$ cat config.mk
export PLATFORM = ihp-sg13g2
export DESIGN_NAME = rca_16bit
export DESIGN_NICKNAME = d
export VERILOG_FILES = /design/src/rtl/full_adder.sv /design/src/rtl/rca_16bit.sv
export SDC_FILE = /design/constraint.sdc
export NUM_CORES = 1
export LEC_CHECK = 0
export BUFFER_PORTS_ARGS = -buffer_cell sg13g2_buf_2
export CELL_PAD_IN_SITES_DETAIL_PLACEMENT = 0
export CELL_PAD_IN_SITES_GLOBAL_PLACEMENT = 1
export CORE_MARGIN = 25
export CORE_UTILIZATION = 41
export DETAILED_ROUTE_END_ITERATION = 8
export PLACE_DENSITY = 0.91
export SETUP_SLACK_MARGIN = 0.4
export SYNTH_ARGS = -nofsm -noshare
export SYNTH_HDL_FRONTEND = slang
export SYNTH_SLANG_ARGS = --single-unit
export TNS_END_PERCENT = 50
$ cat constraint.sdc
create_clock -name clk -period 3.3 [get_ports clk]
set_input_delay 0.66 -clock clk [delete_from_list [all_inputs] [get_ports clk]]
set_output_delay 0.66 -clock clk [all_outputs]
set_load 0.02 [all_outputs]
$ cat src/rtl/full_adder.sv
// full_adder: one-bit full adder cell used to build the ripple chain
module full_adder (
    input  logic a,
    input  logic b,
    input  logic ci,
    output logic s,
    output logic co
);
    assign s  = a ^ b ^ ci;
    assign co = (a & b) | (a & ci) | (b & ci);
endmodule

$ cat src/rtl/rca_16bit.sv
// rca_16bit: registered ripple-carry adder with carry-out and signed overflow
module rca_16bit #(
    parameter int WIDTH = 16
) (
    input  logic             clk,
    input  logic             rst_n,
    input  logic [WIDTH-1:0] a,
    input  logic [WIDTH-1:0] b,
    input  logic             cin,
    output logic [WIDTH-1:0] sum,
    output logic             cout,
    output logic             overflow
);
    logic [WIDTH:0]   w_c;
    logic [WIDTH-1:0] w_s;
    logic [WIDTH-1:0] r_sum;
    logic             r_cout;
    logic             r_overflow;
    assign w_c[0] = cin;
    for (genvar i = 0; i < WIDTH; i++) begin : g_fa
        full_adder u_fa (
            .a (a[i]),
            .b (b[i]),
            .ci(w_c[i]),
            .s (w_s[i]),
            .co(w_c[i+1])
        );
    end
    // signed overflow: carry into the MSB differs from carry out of it
    always_ff @(posedge clk) begin
        if (!rst_n) begin
            r_sum      <= '0;
            r_cout     <= 1'b0;
            r_overflow <= 1'b0;
        end else begin
            r_sum      <= w_s;
            r_cout     <= w_c[WIDTH];
            r_overflow <= w_c[WIDTH] ^ w_c[WIDTH-1];
        end
    end
    assign sum      = r_sum;
    assign cout     = r_cout;
    assign overflow = r_overflow;
endmodule

==> flow_summary.json, run 1 <==
{
  "critPathMaxFanout": 5,
  "hold_path_startpoint": "rst_n",
  "num_rows": 19,
  "hold_buffers": 0,
  "cp.required_ns": 3.37,
  "cts_resized": 0,
  "drv_cap": 0,
  "drt_iter0_markers": 46,
  "num_vias": 1209,
  "htree_levels": 2,
  "syn-instance-count": 166,
  "rsz0062_at_grt": "no",
  "netlist_top_cells_count": "30 x nor2_1, 18 x dfrbpq_1, 15 x xnor2_1",
  "start_util_pct": 43.3,
  "n_antenna_cell": 0,
  "die_w_microns": 125,
  "grt_pass1_vias": 1262,
  "yosysTopAreaCell": "dfrbpq_1",
  "grt_usage_pct": 4.45,
  "hp-class": "primary input to register",
  "cts.sinks": 18,
  "die_y_microns": 125,
  "antenna_found_initial": 0,
  "wl_metal3_microns": 2060,
  "dieArea_sq_um": 15700,
  "synth_seq_area_share_pct": 38.1,
  "fin_ws_ns": 1.13,
  "hold_viol": 0,
  "cp_common_cell": "a221oi_1",
  "vdd_drop_max_mv": 1.95,
  "synthFlopType": "dfrbpq_1",
  "synth_seq_cells": 18,
  "cts.clk_slew.worst_paths_ns": 0.04,
  "power_leakage_nw": 157,
  "synth_top_area_share_pct": 38.1,
  "synth.area.top_cells": "dfrbpq_1 38%, nor2_1 9.4%, xnor2_1 9.4%",
  "io_buffers": 52,
  "drive_above_1_share_pct": 25.1,
  "coreArea_sq_um": 5340,
  "cts_setup_buffers": 0,
  "cp-startpoint": "a[5]",
  "yosysWarnings": 1,
  "grt_overflow": 0,
  "place_area_sq_um": 2920,
  "totalWireLength_microns": 4850,
  "grt_max_degree": 9,
  "yosysMostFrequentCell": "nor2_1",
  "layout.nets": 278,
  "cts_buffer_depth": 2,
  "first_pass_iters": 3,
  "dp_hpwl_microns": 4210,
  "worst_pin_slew_ns": 0.343,
  "wl_metal2_microns": 2760,
  "status": "completed",
  "power.density_nw_per_um2": 192,
  "syn_avg_cell_area_sq_um": 13.9,
  "period_needed_ns": 2.17,
  "ioPinCount": 53,
  "drv_fanout": 0,
  "area_growth_pct": 29.6,
  "cts_root_buf": "buf_4",
  "end_kind": "register",
  "post-route-period-util_pct": 65.9,
  "syn_area_sq_um": 2310,
  "max_freq_ghz": 0.460,
  "postLayoutCellArea_sq_um": 3000,
  "slew_headroom_pct": 86.3,
  "slowest_delay_ns": 0.32,
  "fin_setup_tns_ns": 0,
  "path_cells": "buf_2, a22oi_1, o21ai_1, a221oi_1, a221oi_1, or2_2, a221oi_1, a221oi_1, or2_1, mux2_1",
  "ant_nets": 0,
  "viasPerCell": 4.98,
  "start_kind": "primary input",
  "taps": 0,
  "pre_cts_slack_ns": 0.922,
  "grt_pass1_wl_microns": 7570,
  "crit_slowest_cell": "a221oi_1",
  "cts_tree": "done",
  "routabilityCongestion": 0.528,
  "finalMaxSlewViolations": 0,
  "synth.distinct_cells": 24,
  "path_class": "primary input to register",
  "setup_violations": 0,
  "cts_buffers": 5,
  "crit_arrival_ns": 2.25,
  "drcViolationCount": 0,
  "wl_metal4_microns": 33,
  "wl_per_cell_microns": 20.0
}
per-layer routing:
metal,part of all wire [%],GRT usage [%],up-vias
Metal4,0.68,0,0
Metal5,0,0,-
Metal3,42,6.90,8
Metal1,-,-,705
Metal2,57,11.4,496
power breakdown:
group | switching [mW] | internal [mW] | total [mW]
registers | 0.00362 | 0.327 | 0.330
clock network | 0.0519 | 0.0574 | 0.109
logic | 0.0762 | 0.0609 | 0.137
sequential cells by signal, summed over array words and instances (netlist names):
name      cells
cout          1
overflow      1
sum          16
cell type report:
class | instances | area, sq um
sequential | 18 | 882
multi-input combinational | 134 | 1350
clock inverter | 2 | 10.9
fill | 330 | 2340
inverter | 12 | 65.3
clock buffer | 5 | 72.6
timing repair buffer | 54 | 486
tie | 18 | 131
final timing paths:
check                 endpoint  slack [ns]  cells past startpoint
worst max-delay path  overflow        1.13                     10
worst min-delay path   sum[15]        0.65                      3
critical path, delay by kind of cell:
family                 cells  cell delay (ns)
AO/OA/AOI/OAI              6             1.05
buffers and inverters      1             0.08
multiplexers               1             0.13
AND/OR/NAND/NOR            2             0.33
through the flow:
| step | cells | utilization [%] | total power, mW | hold slack (ns) |
|---|---|---|---|---|
| after CTS | 243 | 56.1 | 0.584 | 0.645 |
| after detailed placement | 236 | 54.6 | 0.473 | 0.853 |
| after global routing | 243 | 56.1 | 0.610 | 0.645 |
| final | 243 | 56.1 | 0.577 | 0.647 |
| after floorplan | 183 | - | 0.417 | 0.765 |
| after global placement | 236 | 54.6 | 0.472 | 0.855 |
layout by cell type, fill, tap and decap left out, types with 6 or more instances in the layout:
cell type / n
nor2_1: 30
dfrbpq_1: 18
tiehi: 18
o21ai_1: 12
a21oi_1: 12
nand2_1: 13
xor2_1: 9
buf_2: 52
inv_1: 14
a221oi_1: 6
xnor2_1: 15
cells by family (layout without fill, tap and decap cells):
| family | count (synthesis) | count (layout) | share of synthesized area (%) |
|---|---|---|---|
| simple gates | 71 | 71 | 25.3 |
| compound gates | 38 | 38 | 17.2 |
| xor+xnor | 24 | 24 | 15.1 |
| flops | 18 | 18 | 38.1 |
| buf+inv | 13 | 73 | 3.14 |
| other cells | 1 | 18 | 0.314 |
| mux | 1 | 1 | 0.784 |
Note: power is estimated with default switching activity, not from simulation.
==> run 2: changes to the inputs <==
- CORE_UTILIZATION: 41 -> 38
- PLACE_DENSITY: 0.91 -> 0.85
- clock period: 3.3 -> 2.3 ns (I/O delays scaled with it)
==> run 2 against run 1 <==
Clock power up 40%. Core utilization decreased by 1.3 points. Non-clock buffer count increased by 9. Sequential share of layout area shrank 1.9 points. Sequential cell count stayed put. Global-route usage decreased by 0.39 points. Count of clock-buffer cells in the layout unchanged. Cell count increased by 3.7%. Wire length grew 1.6%. Critical path type unchanged. Largest cell class unchanged. Highest routed layer unchanged.
==> flow_summary.json, run 2 (synthesized netlist as in run 1, its figures left out) <==
{
  "io_buffers": 52,
  "path_buf_inv": 3,
  "area_growth_pct": 38.5,
  "fin_util_pct": 54.8,
  "power.density_nw_per_um2": 263,
  "crit_family": "compound AO/OA/AOI/OAI gates",
  "critPathMaxFanout": 4,
  "drive_above_1_share_pct": 25.8,
  "fin_setup_tns_ns": 0,
  "taps": 0,
  "cts_tree": "done",
  "drv_fanout": 0,
  "regArea_sq_um": 882,
  "ioPinCount": 53,
  "cts_buffer_depth": 2,
  "cp.required_ns": 2.36,
  "first_pass_iters": 4,
  "crit_arrival_ns": 1.95,
  "grt_pass1_wl_microns": 7240,
  "worst_pin_slew_ns": 0.231,
  "period_needed_ns": 1.89,
  "crit_slowest_cell": "a221oi_1",
  "start_util_pct": 39.6,
  "vdd_drop_max_mv": 1.09,
  "hp-class": "primary input to register",
  "die_w_microns": 128,
  "totalWireLength_microns": 4930,
  "mostFrequentLayoutCells": "50 x buf_2, 30 x nor2_1, 18 x dfrbpq_1, 18 x tiehi, 15 x xnor2_1",
  "cp_common_cell": "a221oi_1",
  "ant_nets": 0,
  "cts.clk_slew.worst_paths_ns": 0.04,
  "path_cells": "buf_16, a22oi_1, o21ai_1, a221oi_1, a221oi_1, or2_2, a221oi_1, buf_1, a221oi_1, buf_2, o21ai_1, a21oi_1",
  "path_class": "primary input to register",
  "final_common_cell": "buf_2",
  "hold_ws_ns": 0.450,
  "hold_viol": 0,
  "grt_pass1_vias": 1263,
  "drcViolationCount": 0,
  "status": "completed",
  "rsz0062_at_grt": "yes",
  "coreArea_sq_um": 5840,
  "cts.sinks": 18,
  "power_leakage_nw": 179,
  "postLayoutCellArea_sq_um": 3200,
  "place_area_sq_um": 2920,
  "setup_violations": 0,
  "antenna_found_initial": 0,
  "slowest_delay_ns": 0.24,
  "n_antenna_cell": 0,
  "viasPerCell": 4.88,
  "cp-startpoint": "b[5]",
  "routabilityCongestion": 0.513,
  "die_y_microns": 128,
  "start_kind": "primary input",
  "wl_per_cell_microns": 19.6,
  "dp_hpwl_microns": 4090,
  "drt_iter0_markers": 39,
  "cts_buffers": 5,
  "end_kind": "register",
  "grt_overflow": 0,
  "num_rows": 20,
  "hold_path_startpoint": "rst_n",
  "drv_cap": 0,
  "num_vias": 1231,
  "grt_max_degree": 9,
  "post-route-period-util_pct": 82.2,
  "htree_levels": 2,
  "slew_headroom_pct": 90.8,
  "cts_root_buf": "buf_4",
  "multiInputGateArea_sq_um": 1360,
  "total_power_mw": 0.841,
  "max_freq_ghz": 0.529,
  "hold_buffers": 0,
  "finalMaxSlewViolations": 0,
  "layout.nets": 287,
  "grt_usage_pct": 4.06,
  "largest_reg_flops": 16,
  "fillCellCount": 358,
  "dieArea_sq_um": 16400
}
run 2: power breakdown:
group          switching (mW)  internal (mW)
sequential            0.00496          0.469
combinational           0.112          0.103
clock                  0.0702         0.0823
run 2: repair_timing:
item / CTS / global route
setup buffers: 0 / 8
setup endpoints to repair: 0 / 4
gates resized for setup: 0 / 11
run 2: final cells by class:
cell class | count | area share, %
multi-input combinational | 134 | 42.6
sequential | 18 | 27.5
timing repair buffer | 63 | 21.2
tie | 18 | 4.08
clock buffer | 5 | 2.27
inverter | 12 | 2.04
clock inverter | 2 | 0.340
run 2: metrics by stage:
stage | cells | setup slack, ns
6_report | 252 | 0.408
5_1_grt | 252 | 0.290
4_1_cts | 244 | 0.411
3_5_place_dp | 237 | 0.214
3_3_place_gp | 237 | 0.220
2_1_floorplan | 183 | 0.401
run 2: per-layer routing:
metal | track usage, % | wire [microns] | vias up
Metal1 | - | - | 726
Metal2 | 10.2 | 2830 | 499
Metal3 | 6.49 | 2070 | 6
Metal4 | 0 | 28 | 0
Metal5 | 0 | 0 | -
run 2: worst paths after layout:
path | depth (start not counted) | end | slack (ns)
worst min-delay path | 3 | sum[15] | 0.45
worst max-delay path | 12 | cout | 0.41
==> run 3: changes to the inputs <==
- CORE_UTILIZATION: 38 -> 34
- PLACE_DENSITY: 0.85 -> 0.81
- clock period: 2.3 -> 1.7 ns (I/O delays scaled with it)
==> run 3 against run 2 <==
Cell count rose by 15%. Critical path depth did not move. Power rose by 40%. Via count rose by 8.4%. First-iteration DRC count rose by 23%. Clock power rose by 31%. Non-clock buffer count rose by 37. Core utilization rose by 1.4 points. Worst setup slack got worse by 0.36 ns. Global-route usage fell by 0.085 points. Largest power group unchanged. Sequential cell count did not move. Count of clock-buffer cells in the layout did not move.
==> flow_summary.json, run 3 (synthesized netlist as in run 1, its figures left out) <==
{
  "worst_pin_slew_ns": 0.171,
  "power.density_nw_per_um2": 323,
  "dp.cells": 272,
  "crit_family": "compound AO/OA/AOI/OAI gates",
  "taps": 0,
  "hold_viol": 0,
  "drive_above_1_share_pct": 28.7,
  "grt_max_degree": 9,
  "area_growth_pct": 57.5,
  "hp-class": "primary input to register",
  "period_needed_ns": 1.65,
  "hold_ws_ns": 0.348,
  "n_antenna_cell": 0,
  "cts.sinks": 18,
  "largest_reg_flops": 16,
  "die_w_microns": 132,
  "mostFrequentLayoutCells": "52 x buf_2, 38 x buf_1, 26 x nor2_1, 18 x dfrbpq_1, 18 x tiehi",
  "grt_overflow": 0,
  "grt_pass1_wl_microns": 7840,
  "status": "completed",
  "critPathMaxFanout": 4,
  "path_class": "primary input to register",
  "max_freq_ghz": 0.606,
  "grt_pass1_vias": 1306,
  "drt_iter0_markers": 48,
  "path_cells": "buf_16, a22oi_1, o21ai_1, buf_2, a221oi_1, a221oi_1, or2_2, a221oi_1, buf_2, a221oi_1, or2_1, mux2_1",
  "cts_buffer_depth": 2,
  "antenna_found_initial": 0,
  "vdd_drop_max_mv": 2.91,
  "final_common_cell": "buf_2",
  "grt_usage_pct": 3.97,
  "slowest_delay_ns": 0.16,
  "ant_nets": 0,
  "path_buf_inv": 3,
  "cts.clk_slew.worst_paths_ns": 0.04,
  "crit_slowest_cell": "or2_2",
  "start_kind": "primary input",
  "cp_common_cell": "a221oi_1",
  "num_vias": 1335,
  "totalWireLength_microns": 5290,
  "end_kind": "register",
  "power_leakage_nw": 201,
  "fin_setup_tns_ns": 0,
  "finalNonFillerCells": 289,
  "die_y_microns": 132,
  "num_rows": 21,
  "slew_headroom_pct": 93.2,
  "crit_arrival_ns": 1.71,
  "cp.required_ns": 1.76,
  "routabilityCongestion": 0.522,
  "cts_tree": "done",
  "postLayoutCellArea_sq_um": 3640,
  "post-route-period-util_pct": 97.0,
  "dieArea_sq_um": 17600,
  "setup_violations": 0,
  "ioPinCount": 53,
  "coreArea_sq_um": 6480,
  "place_area_sq_um": 3180,
  "layout.nets": 324,
  "finalMaxSlewViolations": 0,
  "drcViolationCount": 0,
  "drv_fanout": 0,
  "first_pass_iters": 4,
  "viasPerCell": 4.62,
  "start_util_pct": 35.7,
  "dp_hpwl_microns": 4370,
  "drv_cap": 0,
  "wl_per_cell_microns": 18.3,
  "cts_buffers": 5,
  "io_buffers": 52,
  "rsz0062_at_grt": "yes",
  "cts_root_buf": "buf_4",
  "htree_levels": 2
}
run 3: changes by cell type in the layout (fill, tap and decap cells not counted), moves of 2 or more:
cell and change:
buf_1 +29, a21oi_1 -4, buf_2 +2, nor2_2 +4, buf_8 +5, nor2_1 -4
a21oi_2 +4
run 3: through the flow:
stage	setup slack [ns]	utilization [%]	total power, mW
after floorplan	-0.0771	-	0.810
after global placement	-0.166	49.2	0.938
after detailed placement	-0.201	49.2	0.942
after CTS	0.0440	51.9	1.16
after global routing	-0.0427	56.2	1.24
final	0.0508	56.2	1.18
run 3: area by class of cell:
| cell class | count | area, sq um |
|---|---|---|
| multi-input combinational | 134 | 1410 |
| clock inverter | 2 | 10.9 |
| timing repair buffer | 100 | 1070 |
| inverter | 12 | 65.3 |
| fill | 378 | 2830 |
| clock buffer | 5 | 72.6 |
| sequential | 18 | 882 |
| tie | 18 | 131 |
run 3: per-layer routing:
| metal | vias up | wire (microns) | global-route usage, % |
|---|---|---|---|
| Metal1 | 803 | - | - |
| Metal2 | 522 | 3030 | 10.2 |
| Metal3 | 10 | 2180 | 6.18 |
| Metal4 | 0 | 72 | 0 |
| Metal5 | - | 0 | 0 |
run 3: final timing paths:
check / from / to / slack, ns / depth (start not counted)
setup / recovery: a[5] / overflow / 0.05 / 12
hold / removal: rst_n / sum[15] / 0.35 / 3
run 3: where the power goes:
part	total (mW)	switching (mW)	internal [mW]
combinational	0.335	0.164	0.171
clock	0.201	0.0897	0.111
sequential	0.642	0.00724	0.634
run 3: timing repair:
item                       in CTS  in global routing
hold buffers                    0                  0
hold endpoints to repair        0                  0
setup buffers                   0                 10
pin swaps                      11                 24
resized for setup               7                 25
setup endpoints to repair      10                 12
cloned                          0                  0
